===== config.mk =====
export PLATFORM = ihp-sg13g2
export DESIGN_NAME = ewm_vec4_arb2
export DESIGN_NICKNAME = d
export VERILOG_FILES = /design/src/rtl/ewm_vec4_arb2.sv
export SDC_FILE = /design/constraint.sdc
export NUM_CORES = 1
export LEC_CHECK = 0
export BUFFER_PORTS_ARGS = -buffer_cell sg13g2_buf_2
export CAP_MARGIN = 15
export CORE_AREA = 20 20 163 166
export DETAILED_ROUTE_END_ITERATION = 7
export DIE_AREA = 0 0 183 186
export PLACE_DENSITY = 0.65
export SKIP_CTS_REPAIR_TIMING = 1
export SYNTH_ARGS = -nofsm -noshare
export SYNTH_HDL_FRONTEND = slang
export SYNTH_SLANG_ARGS = --single-unit

===== constraint.sdc =====
create_clock -name clk -period 3 [get_ports clk]
set_input_delay 0.3 -clock clk [delete_from_list [all_inputs] [get_ports clk]]
set_output_delay 0.3 -clock clk [all_outputs]
set_load 0.005 [all_outputs]

===== src/rtl/ewm_vec4_arb2.sv =====
// Two-requester arbiter in front of one shared ewm_vec4 multiplier.
// Burst-limited round-robin grant; an in-order tag FIFO steers results back.
module ewm_vec4_arb2 #(
    parameter int TILE_SIZE = 4,
    parameter int W         = 16,
    parameter int BURST     = 4,
    parameter int DEPTH     = 4
) (
    input  logic                            clk,
    input  logic                            rst_n,
    input  logic                            r0_valid,
    output logic                            r0_ready,
    input  logic [W*TILE_SIZE-1:0]          r0_a_vec,
    input  logic [W*TILE_SIZE-1:0]          r0_b_vec,
    input  logic                            r1_valid,
    output logic                            r1_ready,
    input  logic [W*TILE_SIZE-1:0]          r1_a_vec,
    input  logic [W*TILE_SIZE-1:0]          r1_b_vec,
    output logic                            m_in_valid,
    input  logic                            m_in_ready,
    output logic [W*TILE_SIZE-1:0]          m_a_vec,
    output logic [W*TILE_SIZE-1:0]          m_b_vec,
    input  logic                            m_out_valid,
    output logic                            m_out_ready,
    input  logic [W*TILE_SIZE-1:0]          m_y_vec,
    output logic                            y0_valid,
    output logic                            y1_valid,
    input  logic                            y0_ready,
    input  logic                            y1_ready,
    output logic [W*TILE_SIZE-1:0]          y_vec,
    output logic [$clog2(DEPTH):0]          inflight,
    output logic                            err_orphan
);

    localparam int PW   = $clog2(DEPTH);
    localparam int CW   = PW + 1;
    localparam int CNTW = $clog2(BURST + 1);

    logic            cur;
    logic [CNTW-1:0] cnt;
    logic            tag_mem [DEPTH];
    logic [PW-1:0]   wr_ptr;
    logic [PW-1:0]   rd_ptr;
    logic [CW-1:0]   count;

    logic sel;
    logic sel_valid;
    logic v_cur;
    logic v_oth;
    logic tag_full;
    logic tag_empty;
    logic can_issue;
    logic fire;
    logic pop;
    logic head;

    // Owner keeps the grant until its burst is spent while the other side waits.
    always_comb begin
        v_cur = cur ? r1_valid : r0_valid;
        v_oth = cur ? r0_valid : r1_valid;
        sel   = cur;
        if (v_cur && ((cnt < CNTW'(BURST)) || !v_oth)) begin
            sel = cur;
        end else if (v_oth) begin
            sel = ~cur;
        end
    end

    assign sel_valid  = sel ? r1_valid : r0_valid;
    assign tag_full   = (count == CW'(DEPTH));
    assign tag_empty  = (count == '0);
    // rst_n gating keeps every handshake output low while reset is held.
    assign can_issue  = rst_n & ~tag_full;
    assign m_in_valid = sel_valid & can_issue;
    assign r0_ready   = ~sel & m_in_ready & can_issue;
    assign r1_ready   = sel & m_in_ready & can_issue;
    assign m_a_vec    = sel ? r1_a_vec : r0_a_vec;
    assign m_b_vec    = sel ? r1_b_vec : r0_b_vec;
    assign fire       = m_in_valid & m_in_ready;

    assign head        = tag_mem[rd_ptr];
    assign y0_valid    = m_out_valid & ~tag_empty & ~head;
    assign y1_valid    = m_out_valid & ~tag_empty & head;
    assign m_out_ready = ~tag_empty & (head ? y1_ready : y0_ready);
    assign pop         = m_out_valid & m_out_ready;
    assign y_vec       = m_y_vec;
    assign inflight    = count;

    always_ff @(posedge clk or negedge rst_n) begin
        if (!rst_n) begin
            cur <= 1'b0;
            cnt <= '0;
        end else if (fire) begin
            if (sel == cur) begin
                if (cnt < CNTW'(BURST)) begin
                    cnt <= cnt + 1'b1;
                end
            end else begin
                cur <= sel;
                cnt <= CNTW'(1);
            end
        end
    end

    always_ff @(posedge clk or negedge rst_n) begin
        if (!rst_n) begin
            wr_ptr     <= '0;
            rd_ptr     <= '0;
            count      <= '0;
            err_orphan <= 1'b0;
        end else begin
            if (fire) begin
                wr_ptr <= wr_ptr + 1'b1;
            end
            if (pop) begin
                rd_ptr <= rd_ptr + 1'b1;
            end
            if (fire && !pop) begin
                count <= count + 1'b1;
            end else if (pop && !fire) begin
                count <= count - 1'b1;
            end
            if (m_out_valid && tag_empty) begin
                err_orphan <= 1'b1;
            end
        end
    end

    // Tag storage needs no reset: only slots between the pointers are read.
    always_ff @(posedge clk) begin
        if (fire) begin
            tag_mem[wr_ptr] <= sel;
        end
    end

endmodule


# == Word-level counts from Yosys, hierarchy flattened ==
# Memories as Yosys holds them, arrays and structs flattened.
# Index checks and enable logic that the tools add are counted.
# classes
n_addsub,5
mul,0
n_div,0
order_cmp,1
n_eq_ne,3
n_shift,0
n_mux,14
n_bitwise,18
reduce_logical,12
# op_table
cell,count
64-bit two-way mux,2
1-bit AND,12
3-bit two-way mux,4
1-bit two-way mux,8
3-bit by 1-bit adder with 3-bit output (second input constant),2
1-bit inverter,6
2-bit by 1-bit adder with 2-bit output (second input constant),2
1-bit logical AND,4
2-bit AND reduction,2
3-bit equality test (second input constant),1
1-bit logical NOT,3
3-bit logical NOT,1
3-bit < comparator (second input constant),1
3-bit by 1-bit subtractor with 3-bit output (second input constant),1
2-bit inequality test (second input constant),1
2-bit nonzero test,1
1-bit equality test,1
1-bit logical OR,1
# totals
reg_bits,12
latch_bits,0
ramBits,4
romBits,0
input_bits,328
elab_cells,60
n_memories,1
# mem_list
memory,depth,width,rd,rd_clocked_by_memory_dff,wr,line_no,rtl
tag_mem,4,1,1,0,1,41,logic tag_mem [DEPTH];

# == Depth between registers and ports, before layout ==
# Gate-level depths: netlist (run 1).
# depth
word_depth,12
mapped_depth,7

# == Least setup slack after synthesis (run 1) ==
# No wires, ideal clock.
# synth_timing
path_kind,in2out
start,input port r0_valid
end,output port m_a_vec[54]
arrival_time_ns,1.059
t_required_ns,2.700
setup_slack_ns,1.641
path_stages,7
n_path_buf,3
path_cell_list,inv_1 nand2_1 a22oi_1 buf_2 buf_4 buf_2 mux2_1
# synth_between
elab_chain_len,6
elab_cells_between_ends,8
cone_classes,mux: 5; reduce/logical: 3
# synth_lines
element,line_no,rtl
"start, declared",11,"input logic r0_valid,"
1-bit two-way mux,60,v_oth = cur ? r0_valid : r1_valid;
1-bit logical NOT,62,if (v_cur && ((cnt < CNTW'(BURST)) || !v_oth)) begin
1-bit logical OR,62,
1-bit logical AND,62,
1-bit two-way mux (*),62,
64-bit two-way mux (*),77,assign m_a_vec = sel ? r1_a_vec : r0_a_vec;
"end, declared",21,"output logic [W*TILE_SIZE-1:0] m_a_vec,"
# Mark *: on every way between the ends. The rest lies on a longest branch, timed or not.

# == Worst setup path in the final report (run 1) ==
# layout_timing
start,input port r0_valid
end,output port m_a_vec[35]
# The elaborated chain is that of the path after synthesis.

==> flow_results.org, run 1 <==
** Die
- The initial utilization of the core area, before any placement, comes to 22.7%.
- Measured along the y axis, the die boundary spans 186 µm.
- Number of primary I/O pins :: 530
- Area inside the core boundary :: 19900 µm²
- Width of the die :: 183 µm
- Area of the die :: 34000 µm²
- Well tap count :: 0
- Row count :: 37

** Drt
- Dividing the detail-routed via count by the number of cells gives 5.19.
- Before antenna repair, the detailed router went through 6 iterations.
- In the final routing, the length of wire on Metal2 measures 10.7 mm.
- In this run the remaining antenna-violating nets after routing total 0.
- Routed length on Metal4 :: 498 µm
- DRC viols :: 0
- Wirelength, routed :: 25.0 mm
- Number of design-rule violations left by the first detailed-router iteration :: 185
- Detailed routing placed a total of 13.1 mm of wire on Metal3.
- Vias :: 3402
- Avg WL per Cell :: 38.1 µm

** Place
- Final estimated routing congestion in global placement :: 0.701
- HPWL after detailed placement :: 23.2 mm
- Port buffering added 401 buffers.

** Yosys
- In this run, synthesis produced a sequential element count of 16.
- By instance count, the leading cell after synthesis is mux2_1.
- Synth Warn # :: 1
- Netlist area before placement :: 4520 µm²
- Leading area contributor after synthesis :: mux2_1
- Counting distinct cell types in the post-synthesis netlist gives 29.
- Commonest cells in the netlist :: mux2_1 (134), buf_1 (64), dfrbpq_1 (16)
- Number of cells produced by synthesis :: 296
- Average instance area after synthesis :: 15.3 µm²
- Register area share after synthesis :: 17.3%
- After synthesis, the largest area contributor takes up 53.8% of total cell area.
- Leading post-synthesis cells by cell area :: mux2_1 (54%), dfrbpq_1 (17%), buf_1 (10%), buf_2 (2.8%), xnor2_1 (2.6%)
- The most used flip-flop cell after synthesis is dfrbpq_1.

** Clock network
- Longest Clk Path Bufs :: 2
- CTS sink cnt :: 16
- Worst skew pair latency :: 0.13 ns
- Clock-pin slew was measured on the worst setup and hold paths at 0.02 ns.
- TritonCTS buffer count :: 5
- The H-tree was split into 2 levels.
- Clock Tree Root :: buf_8
- TritonCTS clock tree :: built

** Cells and area
- Final core area utilization :: 39.8%
- Relative to the synthesized area, the layout overhead comes to 75.4%.
- Antenna diode instance count :: 0
- Share of post-route cells with drive strength above 1 :: 63.1%
- Fin nets :: 985
- Fill cell count :: 1280

** STA
- Achievable frequency :: 515 MHz
- Ratio of final minimum period to clock period :: 64.7%
- Setup total negative slack on the finished layout was measured at 0 ns.
- The final-report hold violation count came to 0.
- Worst setup skew after layout :: 0.000865 ns
- Setup violations remaining at the end of the flow were counted as 0.
- Max Slew Vio Count :: 0
- Setup repair after global routing left no endpoint under its margin.
- Post-layout minimum cycle time :: 1.94 ns
- The number of max-fanout violations in the final report came to 0.
- Slew @ Worst Pin :: 0.333 ns
- Worst-case headroom to the max-slew limit :: 86.7%

** Critical path
- Data on the critical path is required at its endpoint by 2.70 ns.
- Crit. End Element :: output pin
- STA classifies the critical path startpoint as an input port.
- For the worst setup path, the data arrival time is 1.64 ns.
- Along the worst path, the maximum fanout reaches 8.
- Critical Setup Path Class :: in2out

** Outcome
- The flow ran to the end, and the final reports show no timing, DRC or antenna violations.

** Job
- Across the run, the number of max-cap violations was 0.

** Global routing
- Overall track demand over capacity in global routing :: 9.24%
- Global-route wire length before repair :: 33.0 mm
- After global routing the overflow that remains totals 0.
- The initial antenna violation count came to 0.
- Entering global routing, the biggest net connects 9 pins.
- Vias in the first global route :: 3722

** Min path
- The min-delay analysis places its worst path in the category reg2reg.

** Power and ir drop
- Peak VDD IR :: 2.71 mV
- Power density over the cells :: 264 nW/µm²
- The analysis attributes to cell leakage a power of 813 nW.
-- logic make-up (layout without fill, tap and decap cells) --
| logic type | count (synthesis) | after routing | share of synthesized area [%] |
|---|---|---|---|
| buffers and inverters | 86 | 442 | 14.2 |
| AO/OA/AOI/OAI | 15 | 15 | 3.33 |
| XOR/XNOR | 8 | 8 | 2.57 |
| multiplexers | 136 | 136 | 55.1 |
| AND/OR/NAND/NOR | 34 | 34 | 7.30 |
| flip-flops | 16 | 16 | 17.3 |
| other | 1 | 4 | 0.161 |
-- cells in the final DEF (no fill, tap or decap), types with 2 or more instances in the layout --
master    synthesis  layout
buf_2            14     403
mux2_1          134     134
buf_1            64      25
dfrbpq_1         16      16
xnor2_1           8       8
a21oi_1           8       8
inv_1             7       7
buf_8             0       6
nor2_1            5       5
nand2_1           4       4
nor2b_1           4       4
nand3_1           4       4
nand3b_1          4       4
tiehi             1       4
o21ai_1           3       3
and2_1            3       3
or2_1             2       2
and4_1            2       2
a21o_1            2       2
-- per-stage QoR --
| step | instance area [µm²] | std cells | setup WS [ns] | hold WS, ns | power [mW] |
|---|---|---|---|---|---|
| after floorplan | 4540 | 299 | 1.64 | 0.268 | 1.30 |
| after global placement | 7810 | 650 | 1.06 | 0.277 | 1.92 |
| after detailed placement | 7810 | 650 | 1.01 | 0.274 | 1.92 |
| after CTS | 7930 | 655 | 1.01 | 0.283 | 2.11 |
| after global routing | 7930 | 655 | 0.862 | 0.306 | 2.22 |
| final | 7930 | 655 | 1.06 | 0.286 | 2.09 |
-- critical path, stage by stage --
cell,delay (ns)
buf_2,0.07
inv_1,0.04
nand2_1,0.08
a22oi_1,0.29
buf_4,0.22
buf_1,0.11
buf_1,0.21
mux2_1,0.21
buf_2,0.08
-- per-layer routing --
layer	vias to the layer above	part of all wire [%]	GRT usage (%)
Metal2	1593	43	18.4
Metal5	-	2.5	0.885
Metal3	73	53	17.2
Metal1	1712	-	-
Metal4	24	2.0	0.471
-- final timing paths --
check | from | end | slack (ns) | cells past startpoint
max in group asynchronous | rst_n | inflight[2] | 2.32 | 2
min in group asynchronous | rst_n | cnt[0] | 0.40 | 1
min | rd_ptr[1] | rd_ptr[1] | 0.29 | 1
max | r0_valid | m_a_vec[35] | 1.06 | 9
max reg2reg | cur | tag_mem[0] | 1.73 | 5
min reg2reg | rd_ptr[1] | rd_ptr[1] | 0.29 | 1
-- registers in the layout (all words and copies together), names as in the netlist --
register	count
inflight	3
tag_mem	4
err_orphan	1
cur	1
cnt	3
rd_ptr	2
wr_ptr	2
-- power by group --
| part | total (mW) | internal (mW) | switching [mW] |
|---|---|---|---|
| sequential | 0.472 | 0.415 | 0.0571 |
| combinational | 1.44 | 0.880 | 0.562 |
| clock | 0.180 | 0.122 | 0.0575 |
| total | 2.09 | 1.42 | 0.677 |
-- layout make-up --
type	count	area, µm²	share of cell area, %
Clock buffer	5	118	1.49
Sequential cell	16	784	9.88
Inverter	7	38.1	0.480
Multi-Input combinational cell	193	3090	38.9
Timing Repair Buffer	430	3880	48.9
Tie cell	4	29.0	0.366
(Power assumes the default switching activity.)
==> run 2: changes to the inputs <==
- ABC_AREA: default -> 1
- CORE_AREA: 20 20 163 166 -> 20 20 161 164
- DIE_AREA: 0 0 183 186 -> 0 0 181 184
- PLACE_DENSITY: 0.65 -> 0.67
- clock period: 3 -> 1.85 ns (I/O delays scaled with it)
==> flow_results.org, run 2 <==
** Drt
- DRC viols :: 0
- Metal3 WL :: 14.0 mm
- Initial DRT Pass Iterations :: 4
- The routed design has 27.4 mm of wire.
- Antenna violation net count after detailed routing :: 0
- Dividing the detail-routed via count by the number of cells gives 5.22.
- After the first detailed-routing iteration, the DRC count stood at 161.
- After detailed routing, the average wire length per cell comes to 40.4 µm.
- After detailed routing, the wire length on Metal2 is 12.6 mm.
- In the detailed route, the total length drawn on Metal4 is 803 µm.
- Detailed routing inserted a total of 3541 vias.

** Clock network
- H-tree depth :: 2
- Longest Clk Path Bufs :: 2
- Clock Tree Root :: buf_8
- Clock-pin slew was measured on the worst setup and hold paths at 0.02 ns.
- The tree built by TritonCTS fans out to 16 sinks.
- Worst skew pair latency :: 0.14 ns
- Buffers inserted during clock tree synthesis total 5.
- TritonCTS clock tree :: built

** Die
- Area inside the core boundary :: 19700 µm²
- Die Ht :: 184 µm
- The initial utilization of the core area, before any placement, comes to 23.5%.
- Number of primary I/O pins :: 530
- Well tap count :: 0
- Row count :: 37
- Width of the die :: 181 µm
- Area of the die :: 33300 µm²

** Global routing
- Most used routing layer in global routing :: Metal2
- For this run, global-route usage on Metal3 was measured as 19.3%.
- The first global-routing pass estimated 35.9 mm of wire.
- The number of global-route vias before repair was 4009.
- Entering global routing, the biggest net connects 9 pins.
- Global routing finished with a remaining overflow of 0.
- Antenna violations before repair :: 0
- Overall track demand over capacity in global routing :: 10.4%
- Metal2 track demand over resource in global routing :: 21.7%
- Metal4 Use GR :: 0.700%

** Critical path
- Data on the critical path is required at its endpoint by 1.66 ns.
- Cells along the critical path :: inv_1, nand2_1, nand2_1, nand2_1, nand2_1, buf_8, buf_1, mux2_1, buf_2
- In this run the worst setup path terminates at m_b_vec[34].
- STA classifies the critical path startpoint as a register.
- The worst setup path is captured at an output pin.
- The critical path is of the reg2out type.
- The endpoint identified for the worst register-to-register timing path is inflight[2].
- The largest single stage delay on the critical path is 0.23 ns.
- CP Depth :: 9
- Register-to-register path setup slack :: 0.48 ns
- Largest delay contributor family on the critical path :: buffers and inverters
- Number of buffers and inverters on the critical path :: 4
- The number of cells on the worst reg-to-reg path is 8.
- Worst setup path start :: cnt[2]
- Along the worst path, the maximum fanout reaches 8.
- Arrival @ worst endpoint :: 1.40 ns
- Start of the worst register-to-register path :: inflight[0]
- The slowest stage of the critical path is the nand2_1 cell.
- By instance count, the cell type seen most on the critical path is nand2_1.

** STA
- Counting I/O delays and the setup requirement, the final critical path takes 1.59 ns.
- Clock skew on the completed layout was measured at 0.00134 ns.
- The max-slew violation count is 0.
- Measured against its own limit, the worst slew margin works out to 84.8%.
- Count of endpoints failing hold in the final timing report :: 0
- Ratio of final minimum period to clock period :: 85.8%
- The number of max-fanout violations in the final report was 0.
- Setup repair after global routing left no endpoint under its margin.
- Achievable frequency :: 630 MHz
- Total negative setup slack :: 0 ns
- For the pin with the worst max-slew slack, the measured transition is 0.380 ns.
- Setup violations remaining at the end of the flow were counted as 0.
- Across all hold checks on the routed design, the worst slack comes to 0.253 ns.

** Power and ir drop
- Per report_power, the combinational group accounts for 72.4% of the total.
- Summed over all cells, the static leakage comes to 790 nW.
- Psw :: 1.35 mW
- Across the VDD grid, the largest voltage drop is 4.34 mV.
- The internal power of the cells totals 2.55 mW.
- Power share of the clock group :: 7.5%
- Switching part of the total :: 34.5%
- Proportion of power drawn by flip-flops and latches :: 20.1%
- In this run the power density over the cells is 485 nW/µm².

** Yosys
- Sequential elements use 16.9% of the synthesized area.
- Ranked by total cell area, the synthesized netlist is headed by mux2_1 (50%), dfrbpq_1 (17%), buf_1 (10%), buf_4 (4.1%), nand2_1 (4.1%).
- The most used flip-flop cell after synthesis is dfrbpq_1.
- For this run, the number of Yosys warnings is 1.
- Post-synth cell types :: 26
- Netlist area before placement :: 4630 µm²
- Yosys top cell area share :: 50.2%
- Most instantiated library cell after synthesis :: mux2_1
- Counting every instance in the synthesized netlist gives 321.
- The largest total area in the synthesized netlist belongs to mux2_1.
- Average instance area after synthesis :: 14.4 µm²
- The commonest cells after synthesis are mux2_1 (128), buf_1 (64), nand2_1 (26).
- Register bit count reported by yosys :: 16

** Place
- Summed over all nets, the half-perimeter wirelength after detailed placement is 25.4 mm.
- Final estimated routing congestion in global placement :: 0.806
- Input and output buffers added on the ports amount to 401.

** Outcome
- The flow ran to the end, and the final reports show no timing, DRC or antenna violations.

** Cells and area
- Signed area change from the synthesized netlist to the final layout :: 73.8%
- The post-route netlist has 63.6% of its cells at a drive strength greater than 1.
- In the layout the commonest cells are buf_2 (406), mux2_1 (128), nand2_1 (26).
- Leaving out fill and tap cells, the most frequent cell in the layout is buf_2.
- Antenna diode instance count :: 0
- Flip-flop count of the largest register, all copies and words added :: 4
- Ranked by flip-flop count, first place goes to tag_mem.
- Fin nets :: 1008

** Job
- # Max-Cap Violations :: 0

** Min path
- Worst Hold Class :: in2reg
run 2: cell count changes in the layout (fill, tap and decap cells not counted), sizes merged, moves of 4 or more:
cell    delta
a21oi      -5
inv       +10
mux2       -7
nand2     +28
nand3      +9
nand3b     -4
o21ai      +6
run 2: worst min-delay path by stage:
stage	start	to	slack [ns]	cells after the start
final	m_out_valid	err_orphan	0.25	3
after global routing	rst_n	inflight[2]	0.27	1
after CTS	m_out_valid	err_orphan	0.25	3
after detailed placement	err_orphan	err_orphan	0.28	1
after global placement	tag_mem[3]	tag_mem[3]	0.28	2
after floorplan	cnt[1]	cnt[1]	0.27	2
run 2: cells by family after synthesis:
group	Yosys count	share of synthesized area [%]
xor+xnor	6	1.88
buf+inv	97	17.2
flops	16	16.9
mux	128	50.2
other cells	1	0.157
simple gates	59	10.8
compound gates	14	2.90
run 2: final cells by class:
class	count	area, µm²
Clock buffer	5	118
Fill cell	1262	11600
Inverter	17	114
Multi-Input combinational cell	207	3040
Sequential cell	16	784
Tie cell	4	29.0
Timing Repair Buffer	429	3960
run 2: power by group through the flow:
| stage | Combinational, mW | Sequential (mW) | Clock, mW |
|---|---|---|---|
| finish | 2.83 | 0.783 | 0.293 |
| global route | 3.02 | 0.798 | 0.314 |
| CTS | 2.84 | 0.785 | 0.301 |
| detailed placement | 2.82 | 0.790 | 0 |
| global placement | 2.81 | 0.787 | 0 |
| floorplan | 1.63 | 0.772 | 0 |
run 2: layer usage:
layer | share of wire [%] | up-vias
Metal2 | 46 | 1715
Metal1 | - | 1756
Metal4 | 2.9 | 0
Metal5 | 0 | -
Metal3 | 51 | 70
run 2: tightest hold or removal path: stages:
cell and delay (ns):
buf_2 0.06, nand3_1 0.05, nand2b_1 0.05
run 2: stage by stage:
stage          util [%]  setup WS (ns)  instances  power [mW]  instance area [µm²]
2_1_floorplan         -          0.790        324        2.41                 4650
3_3_place_gp       40.3          0.338        673        3.60                 7930
3_5_place_dp       40.3          0.329        673        3.61                 7930
4_1_cts            40.9          0.206        678        3.92                 8040
5_1_grt            40.9          0.104        678        4.14                 8040
6_report           40.9          0.262        678        3.90                 8040
